**config.mk**
```make
export PLATFORM = asap7
export DESIGN_NAME = instr_dcd
export DESIGN_NICKNAME = d
export VERILOG_FILES = /design/src/rtl/instr_dcd_pkg.sv /design/src/rtl/instr_dcd.sv
export SDC_FILE = /design/constraint.sdc
export NUM_CORES = 1
export LEC_CHECK = 0
export BUFFER_PORTS_ARGS = -buffer_cell BUFx2_ASAP7_75t_R
export CAP_MARGIN = 30
export CORE_MARGIN = 0.75
export CORE_UTILIZATION = 49
export CORNER = TC
export CTS_BUF_LIST = BUFx2_ASAP7_75t_R
export DETAILED_ROUTE_END_ITERATION = 8
export GPL_TIMING_DRIVEN = 0
export PLACE_DENSITY = 0.81
export SYNTH_ARGS = -nofsm -noshare
export SYNTH_HDL_FRONTEND = slang
export SYNTH_SLANG_ARGS = --single-unit
```
**constraint.sdc**
```tcl
# times in ps, capacitances in fF
create_clock -name clk -period 340 [get_ports clk]
set_input_delay 68 -clock clk [delete_from_list [all_inputs] [get_ports clk]]
set_output_delay 68 -clock clk [all_outputs]
set_load 5 [all_outputs]
```
**src/rtl/instr_dcd_pkg.sv**
```systemverilog
// Shared definitions for the SPI instruction decoder and the register file
// behind it: bus widths, setup-byte field positions and FSM state codes.
package instr_dcd_pkg;

  // Default bus widths, shared with the register file
  localparam int ADDR_W = 6;
  localparam int DATA_W = 8;

  // Setup-byte fields: bit7 selects write (1) or read (0), bit6 is reserved
  localparam int RW_BIT   = 7;
  localparam int ADDR_LSB = 0;
  localparam int ADDR_MSB = 5;

  // FSM state codes
  typedef logic [2:0] state_t;
  localparam state_t ST_SETUP         = 3'd0;
  localparam state_t ST_WAIT_DATA     = 3'd1;
  localparam state_t ST_RD_ISSUE      = 3'd2;
  localparam state_t ST_RD_CAPTURE    = 3'd3;
  localparam state_t ST_RD_WAIT_DUMMY = 3'd4;

  // True when a setup byte requests a register write
  function automatic logic setup_is_write(input logic [DATA_W-1:0] b);
    return b[RW_BIT];
  endfunction

endpackage

```
**src/rtl/instr_dcd.sv**
```systemverilog
// SPI-side instruction decoder. Turns the byte stream from the SPI bridge
// into single-cycle register read/write strobes and captures the register
// file's read data into data_out for the bridge to shift back to the host.
//
// Handshake: byte_sync is a one-cycle valid strobe with no ready; a byte that
// arrives while a read is in flight is dropped and reported on overrun.
// cs_n = 1 closes the frame: the FSM returns to SETUP, byte_sync is ignored,
// and no new strobe is produced, though a strobe already registered for the
// current cycle still completes.
module instr_dcd #(
  parameter int ADDR_W = instr_dcd_pkg::ADDR_W,
  parameter int DATA_W = instr_dcd_pkg::DATA_W
) (
  input  logic              clk,
  input  logic              rst,
  input  logic              cs_n,
  input  logic              byte_sync,
  input  logic [DATA_W-1:0] data_in,
  output logic [DATA_W-1:0] data_out,
  output logic              read,
  output logic              write,
  output logic [ADDR_W-1:0] addr,
  input  logic [DATA_W-1:0] data_read,
  output logic [DATA_W-1:0] data_write,
  output logic              overrun,
  output logic [2:0]        state_dbg
);

  import instr_dcd_pkg::*;

  logic [2:0]        r_state;
  logic              r_read;
  logic              r_write;
  logic              r_overrun;
  logic [ADDR_W-1:0] r_addr;
  logic [DATA_W-1:0] r_data_write;
  logic [DATA_W-1:0] r_data_out;

  logic [2:0]        w_state_nxt;
  logic              w_setup;     // setup byte accepted (address latched)
  logic              w_setup_rd;  // setup byte requests a read
  logic              w_data_wr;   // write data byte accepted
  logic              w_capture;   // register file data valid this cycle
  logic              w_drop;      // byte arrived while a read is in flight

  // Next-state decode and per-cycle events; cs_n overrides everything
  always_comb begin
    w_state_nxt = r_state;
    w_setup     = 1'b0;
    w_setup_rd  = 1'b0;
    w_data_wr   = 1'b0;
    w_capture   = 1'b0;
    w_drop      = 1'b0;
    if (cs_n) begin
      w_state_nxt = ST_SETUP;
    end else begin
      case (r_state)
        ST_SETUP: begin
          if (byte_sync) begin
            w_setup = 1'b1;
            if (setup_is_write(data_in)) begin
              w_state_nxt = ST_WAIT_DATA;
            end else begin
              w_setup_rd  = 1'b1;
              w_state_nxt = ST_RD_ISSUE;
            end
          end
        end
        ST_WAIT_DATA: begin
          if (byte_sync) begin
            w_data_wr   = 1'b1;
            w_state_nxt = ST_SETUP;
          end
        end
        ST_RD_ISSUE: begin
          w_drop      = byte_sync;
          w_state_nxt = ST_RD_CAPTURE;
        end
        ST_RD_CAPTURE: begin
          w_drop      = byte_sync;
          w_capture   = 1'b1;
          w_state_nxt = ST_RD_WAIT_DUMMY;
        end
        ST_RD_WAIT_DUMMY: begin
          // The dummy byte only paces the host's read; its value is discarded
          if (byte_sync) begin
            w_state_nxt = ST_SETUP;
          end
        end
        default: begin
          w_state_nxt = ST_SETUP;
        end
      endcase
    end
  end

  // State register
  always_ff @(posedge clk or posedge rst) begin
    if (rst) begin
      r_state <= ST_SETUP;
    end else begin
      r_state <= w_state_nxt;
    end
  end

  // Single-cycle strobes: cleared every cycle unless an event re-arms them
  always_ff @(posedge clk or posedge rst) begin
    if (rst) begin
      r_read    <= 1'b0;
      r_write   <= 1'b0;
      r_overrun <= 1'b0;
    end else begin
      r_read    <= w_setup_rd;
      r_write   <= w_data_wr;
      r_overrun <= w_drop;
    end
  end

  // Register address, held between transactions
  always_ff @(posedge clk or posedge rst) begin
    if (rst) begin
      r_addr <= '0;
    end else if (w_setup) begin
      r_addr <= data_in[ADDR_LSB +: ADDR_W];
    end
  end

  // Write data, updated only when a write strobe is issued
  always_ff @(posedge clk or posedge rst) begin
    if (rst) begin
      r_data_write <= '0;
    end else if (w_data_wr) begin
      r_data_write <= data_in;
    end
  end

  // Transmit byte: read data on capture, cleared when a write completes
  always_ff @(posedge clk or posedge rst) begin
    if (rst) begin
      r_data_out <= '0;
    end else if (w_capture) begin
      r_data_out <= data_read;
    end else if (w_data_wr) begin
      r_data_out <= '0;
    end
  end

  assign read       = r_read;
  assign write      = r_write;
  assign overrun    = r_overrun;
  assign addr       = r_addr;
  assign data_write = r_data_write;
  assign data_out   = r_data_out;
  assign state_dbg  = r_state;

endmodule

```
# Word level (Yosys, flattened, before mapping)
# Cells that the tools add are included.
[word_totals] word_cells=38 output_inout_bits=28 register_bits=28
[classes] eq_ne=6 muxes=20 n_reduce_logical=5
[ops] cell="2-to-1 mux 8 bit" count=2
[ops] cell="2-to-1 mux 1 bit" count=13
[ops] cell="case mux 3 bit (4 select lines)" count=1
[ops] cell="2-to-1 mux 3 bit" count=3
[ops] cell="== test 3 x 2 -> 1 bit, second input constant" count=2
[ops] cell="OR reduction 2 bit" count=2
[ops] cell="== test 3 x 1 -> 1 bit, second input constant" count=1
[ops] cell="== test 3 bit, second input constant" count=1
[ops] cell="zero test 3 bit" count=1
[ops] cell="!= test 3 x 1 -> 1 bit, second input constant" count=1
[ops] cell="!= test 3 bit, second input constant" count=1
[ops] cell="2-to-1 mux 2 bit" count=1
[ops] cell="AND reduction 2 bit" count=1
[ops] cell="nonzero test 2 bit" count=1

# Longest topological paths before layout
# Gate-level depths: netlist of run 1.
[depth] depth_word=5 depth_mapped=7

# Worst setup path before layout of run 1
# Ideal clock, no wire load.
[synth_timing] path_type="reg-to-reg" from="register r_state[2] (netlist: state_dbg[2])" to="register r_addr[2] (netlist: addr[2])" stages_incl_launch_ff=6 slack_ps=90.2 period_less_slack_ps=249.8 required_ps=321.2 path_buffers=1 arrival_ps=231.0 path_cell_list="DFFASRHQNx1 -> INVx2 -> OR5x1 -> BUFx3 -> NAND2x1 -> OA21x2"
[synth_between] elab_chain_len=3
[synth_lines] element="start, declared" line="instr_dcd.sv:31" text="logic [2:0] r_state;"
[synth_lines] element="start signal, assigned" line="instr_dcd.sv:102" text="r_state <= w_state_nxt;"
[synth_lines] element="zero test 3 bit" line="instr_dcd.sv:57" text="case (r_state)"
[synth_lines] element="2-to-1 mux 1 bit" line="instr_dcd.sv:57"
[synth_lines] element="2-to-1 mux 1 bit" line="instr_dcd.sv:54" text="if (cs_n) begin"
[synth_lines] element="end signal, assigned" line="instr_dcd.sv:124" text="r_addr <= data_in[ADDR_LSB +: ADDR_W];"
[synth_lines] element="end, declared" line="instr_dcd.sv:35" text="logic [ADDR_W-1:0] r_addr;"
# Every way passes these cells.
# A chain may end at the register's enable or synchronous reset.

# Worst setup path after layout of run 1
[layout_timing] from="register r_state[0] (netlist: state_dbg[0])" to="output port state_dbg[0]"
[layout_rtl] element="end, declared" line="instr_dcd.sv:26" text="output logic [2:0] state_dbg"
# No word-level cell between the ends.

==> impl_metrics.toml, run 1 <==
[run_status]
outcome = "finished clean"

[die]
core.rowCount = 22
die-width_um = 7.65
core_um2 = 36.2
boundaryPins = 48
initial_utilization_pct = 51.2
die-area_um2 = 58.6
die_h_um = 7.65

[drt]
wire_per_inst_um = 1.38
dr.pass1.iters = 2
drtIter0Drc = 28
wirelength_um = 341
via_per_inst = 5.39
final_antenna_net_count = 0
num_vias = 1331
drc = 0

[power_and_ir_drop]
p_leak_uw = 0.0180
switchingPower_uw = 108
sw_frac_of_total_pct = 39.4
clkPwrFrac_pct = 14.0
power_uw = 275
p_per_area_nw_per_um2 = 11100
p_int_uw = 167
peakVddDrop_v = 0.00332
sequentialPowerShare_pct = 41.9
combPwrFrac_pct = 44.1

[worst_hold_path]
min_from = "data_in[7]"
hp-class = "in2reg"

[sta]
fin_tns_setup_ps = 0
grt_setup_unrepaired = "no"
maxSlewHeadroom_pct = 25.3
worstMarginPinSlew_ps = 239
hold_viol = 0
final-max-slew-violation-count = 0
skew_ps = 5.06
setup_viol = 0
period_share_pct = 77.7
fin_crit_ps = 264
fmax_mhz = 3780

[clocking]
insertion_delay_ps = 51
cts_hold_buf = 0
cts_setup_buffers = 0
cts_tree = "built"
clock_sinks = 28
cts.path.max_buffers = 2
cts_root_buf = "BUFx2"
cts_buffers = 3
htree_num_levels = 1
cts_resized = 0
clk_pin_slew_ps = 46

[final_layout]
utilization_pct = 68.2
fin_nets = 224
fillers = 210
layout-drive-gt1-share_pct = 44.8
final_cell_area_um2 = 24.7
final-seq-area_um2 = 10.6
diodes = 0
multi_input_area_um2 = 5.73
area_delta_synth_final_pct = 33.2

[synth]
synth_area_leaders = "DFFASRHQNx1 57%, OA21x2 8.2%, INVx1 6.6%"
yosysSeqAreaShare_pct = 57.2
yosysTopAreaCellShare_pct = 57.2
yosys.cell_types.count = 21
synth_warnings = 1
syn_area_per_cell_um2 = 0.148
ys_ff_latch = 28
yosysTopAreaCell = "DFFASRHQNx1"
syn_inst = 125
synthesis.area_um2 = 18.6

[placed_design]
gp_congestion = 0.507
io_buffers = 47
post_dp_cell_area_um2 = 24.5
dpl.hpwl_um = 264

[critical_path]
crit_path_end_kind = "output pin"
r2r_start = "state_dbg[2]"
setup.worst_path.class = "reg2out"
cp_max_fo = 7
crit_required_ps = 272
cp.arrival_ps = 196
start_kind = "flop"
startpoint = "state_dbg[0]"

[grt]
grt_pass1_wl_um = 568
grt_max_degree = 29
grt_usage_pct = 7.68
grt_pass1_vias = 1390
overflow = 0

[flow_run]
maxCapViolCount = 0
-- layout by cell type (no fill, tap or decap), drive strengths merged --
cell type  synthesis  routed
TIEHI              1      28
BUF                4      54
AO21              10      10
AND2               1       1
OAI21              1       1
AND4               3       3
OR5                2       2
OR2                8       8
DFFASRHQN         28      28
INV               32      33
OR4                1       1
NAND2              6       6
NOR2               2       2
AND3              11      11
OA21              15      15
-- cell type report --
class	instances	share of cell area (%)
inverter	32	6.19
tie	28	4.95
multi-input combinational	60	23.2
tap	44	5.19
buffer	4	2.59
clock buffer	3	0.884
timing repair buffer	47	13.9
clock inverter	1	0.236
sequential	28	42.9
-- kinds of logic after synthesis --
family | share of synthesized area (%)
compound gates | 14.2
flops | 57.2
other cells | 0.236
buf+inv | 11.7
simple gates | 16.7
-- registers in the layout, indices dropped and copies added (netlist names) --
name        flops
addr            6
data_out        8
data_write      8
overrun         1
read            1
state_dbg       3
write           1
-- through the flow --
step                      hold slack (ps)  std cells  setup slack, ps
after floorplan                      65.1        152             90.2
after global placement               70.4        243             76.6
after detailed placement             71.2        243             74.4
after CTS                            24.1        247             74.8
after global routing                 22.5        247             67.8
final                                25.5        247             75.7
-- cell usage after synthesis, drive strengths merged --
cell type,n
NOR2,2
AO21,10
OR5,2
OA21,15
AND3,11
OR2,8
DFFASRHQN,28
INV,32
TIEHI,1
AND4,3
AND2,1
OR4,1
OAI21,1
BUF,4
NAND2,6
-- per-layer routing --
layer	up-vias	GRT usage (%)	part of all wire, %	routed length, um
M5	0	2.58	3.8	13
M2	696	15.9	37	125
M6	0	0	0	0
M1	516	-	-	-
M7	-	0	0	0
M3	94	15.9	48	165
M4	25	3.16	11	37
-- critical path: stages (launching register included) --
cell and delay, ps:
DFFASRHQNx1 92, INVx2 20, BUFx2 31
-- power by group through the flow --
stage | Sequential (uW) | Combinational (uW) | Clock, uW
floorplan | 117 | 89.3 | 0
global placement | 118 | 120 | 0
detailed placement | 118 | 121 | 0
CTS | 115 | 122 | 39.4
global route | 116 | 127 | 41.8
finish | 115 | 121 | 38.4
-- path summary, 6_finish.rpt --
check	to	slack (ps)	depth (start not counted)
max in group asynchronous	addr[1]	230	2
hold / removal	read	26	2
min in group asynchronous	data_out[0]	68	2
setup reg to reg	addr[2]	79	5
setup / recovery	state_dbg[0]	76	2
hold reg to reg	addr[4]	68	2
Note: power is estimated with default switching activity, not from simulation.
==> inputs of run 2 (changes only) <==
--- a/config.mk
+++ b/config.mk
@@ -5,6 +5,7 @@
 export SDC_FILE = /design/constraint.sdc
 export NUM_CORES = 1
 export LEC_CHECK = 0
+export ABC_AREA = 1
 export BUFFER_PORTS_ARGS = -buffer_cell BUFx2_ASAP7_75t_R
 export CAP_MARGIN = 30
 export CORE_MARGIN = 0.75
@@ -13,7 +14,7 @@
 export CTS_BUF_LIST = BUFx2_ASAP7_75t_R
 export DETAILED_ROUTE_END_ITERATION = 8
 export GPL_TIMING_DRIVEN = 0
-export PLACE_DENSITY = 0.81
+export PLACE_DENSITY = 0.79
 export SYNTH_ARGS = -nofsm -noshare
 export SYNTH_HDL_FRONTEND = slang
 export SYNTH_SLANG_ARGS = --single-unit
==> constraint.sdc (replaced) <==
# times in ps, capacitances in fF
create_clock -name clk -period 250 [get_ports clk]
set_input_delay 50 -clock clk [delete_from_list [all_inputs] [get_ports clk]]
set_output_delay 50 -clock clk [all_outputs]
set_load 5 [all_outputs]
==> run 2 against run 1 <==
Critical path depth rose by 1. Die area up 20%. First-iteration DRC count up 7.1%. Final area is 20% higher. Sequential share of layout area down 7.2 points. Sequential power is 58% higher. Via count is 12% higher. Critical path type unchanged. Worst setup slack got worse by 66 ps.
==> impl_metrics.toml, run 2 <==
[critical_path]
slowest_stage = "DFFASRHQNx1"
cp_max_fo = 6
cp_cell_sequence = "BUFx4f > INVx2 > BUFx2"
setup.worst_path.class = "reg2out"
start_kind = "flop"
crit_family = "buffers and inverters"
crit_path_end_kind = "output pin"
crit_required_ps = 200
cp_num_buf_inv = 3
slowest_delay_ps = 66
cp.arrival_ps = 191

[synth]
synthesis.area_um2 = 23.3
syn_inst = 151
netlist_top_cells_count = "29 x INVx1, 28 x DFFASRHQNx1, 19 x NOR2x1"
synth_warnings = 1
async_reset_ff_share_pct = 100
synth_flop_cell = "DFFASRHQNx1"
synth.most_common_cell = "INVx1"
yosysSeqAreaShare_pct = 45.5
yosysTopAreaCellShare_pct = 45.5
syn_area_per_cell_um2 = 0.154
yosysTopAreaCell = "DFFASRHQNx1"
ys_ff_latch = 28
synth_area_leaders = "DFFASRHQNx1 46%, NOR3x1 9.6%, NOR2x1 7.1%"
yosys.cell_types.count = 22

[die]
initial_utilization_pct = 50.4
core.rowCount = 25
core_um2 = 46.3
die-width_um = 8.40
die_h_um = 8.40
die-area_um2 = 70.5
boundaryPins = 48

[grt]
overflow = 0
grt_usage_pct = 6.98
grt_max_degree = 29
grt_pass1_wl_um = 605
grt_use_m3_pct = 13.4
top_usage_layer = "M2"
grt_use_m4_pct = 1.74
use_m2_pct = 15.1
grt_pass1_vias = 1473

[clocking]
clk_pin_slew_ps = 42
cts_buffers = 3
htree_num_levels = 1
cts.path.max_buffers = 2
cts_setup_buffers = 0
cts_root_buf = "BUFx2"
clock_sinks = 28
cts_tree = "built"
insertion_delay_ps = 50

[power_and_ir_drop]
p_leak_uw = 0.0181
p_per_area_nw_per_um2 = 15200
peakVddDrop_v = 0.00310

[placed_design]
post_dp_cell_area_um2 = 29.4
io_buffers = 47
dpl.hpwl_um = 294
place_ws_ps = 23.4
gp_congestion = 0.522

[drt]
wire_per_inst_um = 1.32
drc = 0
drtIter0Drc = 30
num_vias = 1486
dr.pass1.iters = 2
via_per_inst = 5.35
wirelength_um = 366
final_antenna_net_count = 0

[sta]
fin_crit_ps = 241
final-max-slew-violation-count = 0
period_share_pct = 96.3
maxSlewHeadroom_pct = 25.0
setup_viol = 0
grt_setup_unrepaired = "no"
finalWorstSetupSlack_ps = 9.30
hold_viol = 0
worstMarginPinSlew_ps = 240
fin_tns_setup_ps = 0
skew_ps = 4.29
fmax_mhz = 4150

[final_layout]
fin_nets = 250
diodes = 0
layout-drive-gt1-share_pct = 29.4
area_delta_synth_final_pct = 27.3
final_cell_area_um2 = 29.7
mostFrequentLayoutCell = "BUFx2"
layout_common_cells = "49 x BUFx2, 28 x INVx1, 28 x DFFASRHQNx1, 28 x TIEHIx1, 19 x NOR2x1"
utilization_pct = 64.1

[run_status]
outcome = "finished clean"

[worst_hold_path]
hp-class = "in2reg"

[flow_run]
maxCapViolCount = 0
## run 2: routing by layer
layer	wire length (um)	vias to the layer above
M1	-	590
M2	130	791
M3	182	72
M4	26	33
M5	26	0
M6	0	0
M7	0	-
## run 2: final timing paths
| check | cells past startpoint | end | slack, ps | startpoint |
|---|---|---|---|---|
| setup / recovery | 3 | state_dbg[2] | 9 | state_dbg[2] |
| setup reg to reg | 5 | data_write[3] | 23 | state_dbg[2] |
| min in group asynchronous | 2 | data_out[1] | 53 | rst |
| max in group asynchronous | 2 | data_write[7] | 156 | rst |
| hold / removal | 3 | data_out[1] | 16 | data_read[1] |
| hold reg to reg | 1 | data_out[5] | 54 | data_out[5] |
## run 2: worst register-to-register path, stage delays in order, from the launching register on
cell	delay, ps
DFFASRHQNx1	66
BUFx4f	29
NAND3x2	43
BUFx6f	41
NOR3x1	18
NOR2x1	14
## run 2: repair_timing
item / 4_1_cts / 5_1_grt
hold buffers: 0 / 0
endpoints found under the setup margin: 1 / 1
gates resized for setup: 1 / 3
## run 2: cell type report
cell class	count	area, um^2
Inverter	35	1.76
Multi-Input combinational cell	82	10.1
Sequential cell	28	10.6
Buffer	5	0.816
Tie cell	28	1.22
Clock buffer	3	0.219
Timing Repair Buffer	47	3.44
Tap cell	50	1.46
Fill cell	292	16.6
## run 2: power breakdown
group / switching, uW / internal (uW)
Sequential: 17.0 / 165
Combinational: 152 / 69.9
Clock: 36.1 / 12.6
## run 2: cell families (layout without fill, tap and decap cells)
kind of cell    Yosys count  in the layout  synth area share, %
flops                    28             28                 45.5
other cells               1             28                0.188
buf+inv                  40             90                 10.8
compound gates           25             25                 12.8
simple gates             57             57                 30.8
## run 2: stage by stage
| stage | hold WS (ps) | power, uW | cells |
|---|---|---|---|
| finish | 15.9 | 452 | 278 |
| global route | 13.6 | 471 | 278 |
| CTS | 14.7 | 455 | 278 |
| detailed placement | 56.9 | 410 | 275 |
| global placement | 56.5 | 408 | 275 |
| floorplan | 55.0 | 349 | 178 |
==> inputs of run 3 (changes only) <==
==> constraint.sdc (replaced) <==
# times in ps, capacitances in fF
create_clock -name clk -period 300 [get_ports clk]
set_input_delay 60 -clock clk [delete_from_list [all_inputs] [get_ports clk]]
set_output_delay 60 -clock clk [all_outputs]
set_load 5 [all_outputs]
==> run 3 against run 2 <==
Sequential power decreased by 17%. Global-route usage unchanged. Clock skew about the same. Clock power decreased by 17%. Via count about the same. Final cell count unchanged. Final area decreased by 0.29%. Worst setup slack improved by 24 ps.
==> impl_metrics.toml, run 3 (same netlist as run 2, synthesis figures left out) <==
[sta]
final-max-slew-violation-count = 0
hold_viol = 0
worstMarginPinSlew_ps = 240
fin_crit_ps = 266
fmax_mhz = 3750
maxSlewHeadroom_pct = 25.2
period_share_pct = 88.8
setup_viol = 0
skew_ps = 4.27
grt_setup_unrepaired = "no"
whs_ps = 25.9
fin_tns_setup_ps = 0
finalWorstSetupSlack_ps = 33.6

[critical_path]
crit_family = "buffers and inverters"
cp_cell_sequence = "BUFx3 > INVx1 > BUFx2"
reg2reg_depth = 5
start_kind = "flop"
cp_num_buf_inv = 3
setup.worst_path.class = "reg2out"
crit_required_ps = 240
cp.depth = 3
slowest_stage = "DFFASRHQNx1"
slowest_delay_ps = 63
cp_max_fo = 7
crit_path_end_kind = "output pin"
cp.arrival_ps = 206

[power_and_ir_drop]
p_leak_uw = 0.0179
power_uw = 376
p_per_area_nw_per_um2 = 12700
peakVddDrop_v = 0.00258

[drt]
drc = 0
highest_layer = "M5"
wirelength_um = 366
dr.pass1.iters = 2
via_per_inst = 5.35
wl_m3_um = 181
wirelength_m2_um = 131
drtIter0Drc = 39
num_vias = 1487
final_antenna_net_count = 0
wl_m4_um = 26
wire_per_inst_um = 1.32

[grt]
grt_pass1_vias = 1473
grt_pass1_wl_um = 605
overflow = 0
grt_max_degree = 29
grt_usage_pct = 6.98

[clocking]
cts.path.max_buffers = 2
htree_num_levels = 1
cts_setup_buffers = 0
cts_hold_buf = 0
cts_resized = 0
cts_tree = "built"
clock_sinks = 28
clk_pin_slew_ps = 43
cts_buffers = 3
insertion_delay_ps = 50
cts_root_buf = "BUFx2"

[die]
die-area_um2 = 70.5
die-width_um = 8.40
core.rowCount = 25
initial_utilization_pct = 50.4
boundaryPins = 48
core_um2 = 46.3
die_h_um = 8.40

[final_layout]
area_delta_synth_final_pct = 27.0
layout_common_cells = "50 x BUFx2, 29 x INVx1, 28 x DFFASRHQNx1, 28 x TIEHIx1, 19 x NOR2x1"
fin_nets = 250
mostFrequentLayoutCell = "BUFx2"
diodes = 0
instances_no_fill = 278
layout-drive-gt1-share_pct = 28.9

[placed_design]
dpl.hpwl_um = 294
dp_cells = 275
gp_congestion = 0.522
io_buffers = 47
place_ws_ps = 63.4

[worst_hold_path]
min_path_cells = 3
hp-class = "in2reg"

[flow_run]
maxCapViolCount = 0

[run_status]
outcome = "finished clean"
[run 3: worst reg2reg max path: stages (launching register included)]
cell and delay, ps:
DFFASRHQNx1 66, BUFx4f 29, NAND3x2 43, BUFx6f 41
NOR3x1 18, NOR2x1 14
[run 3: cell type report]
type	instances	area, um^2
plain buffers	5	0.758
clock buffers	3	0.219
fillers	295	16.7
inverters	35	1.75
multi-input cells	82	10.1
flip-flops and latches	28	10.6
well taps	50	1.46
tie cells	28	1.22
repair buffers	47	3.43
[run 3: metrics by stage]
stage | utilization (%) | instance area (um^2)
after floorplan | - | 24.5
after global placement | 63.5 | 29.4
after detailed placement | 63.5 | 29.4
after CTS | 63.9 | 29.6
after global routing | 63.9 | 29.6
final | 63.9 | 29.6
[run 3: per-layer routing]
| layer | vias to the layer above | global-route usage, % |
|---|---|---|
| M1 | 590 | - |
| M2 | 794 | 15.1 |
| M3 | 70 | 13.4 |
| M4 | 33 | 1.74 |
| M5 | 0 | 4.04 |
| M6 | 0 | 0 |
| M7 | - | 0 |
[run 3: path summary, 6_finish.rpt]
kind | from | slack [ps] | endpoint
setup / recovery | state_dbg[0] | 34 | state_dbg[0]
hold / removal | data_read[1] | 26 | data_out[1]
setup reg to reg | state_dbg[2] | 73 | data_write[3]
hold reg to reg | data_out[5] | 54 | data_out[5]
max in group asynchronous | rst | 196 | data_write[0]
min in group asynchronous | rst | 63 | data_out[1]
[run 3: power by group]
group,internal (uW),switching [uW]
Sequential,137,14.0
Clock,10.5,30.1
Combinational,57.6,126
Total,205,171
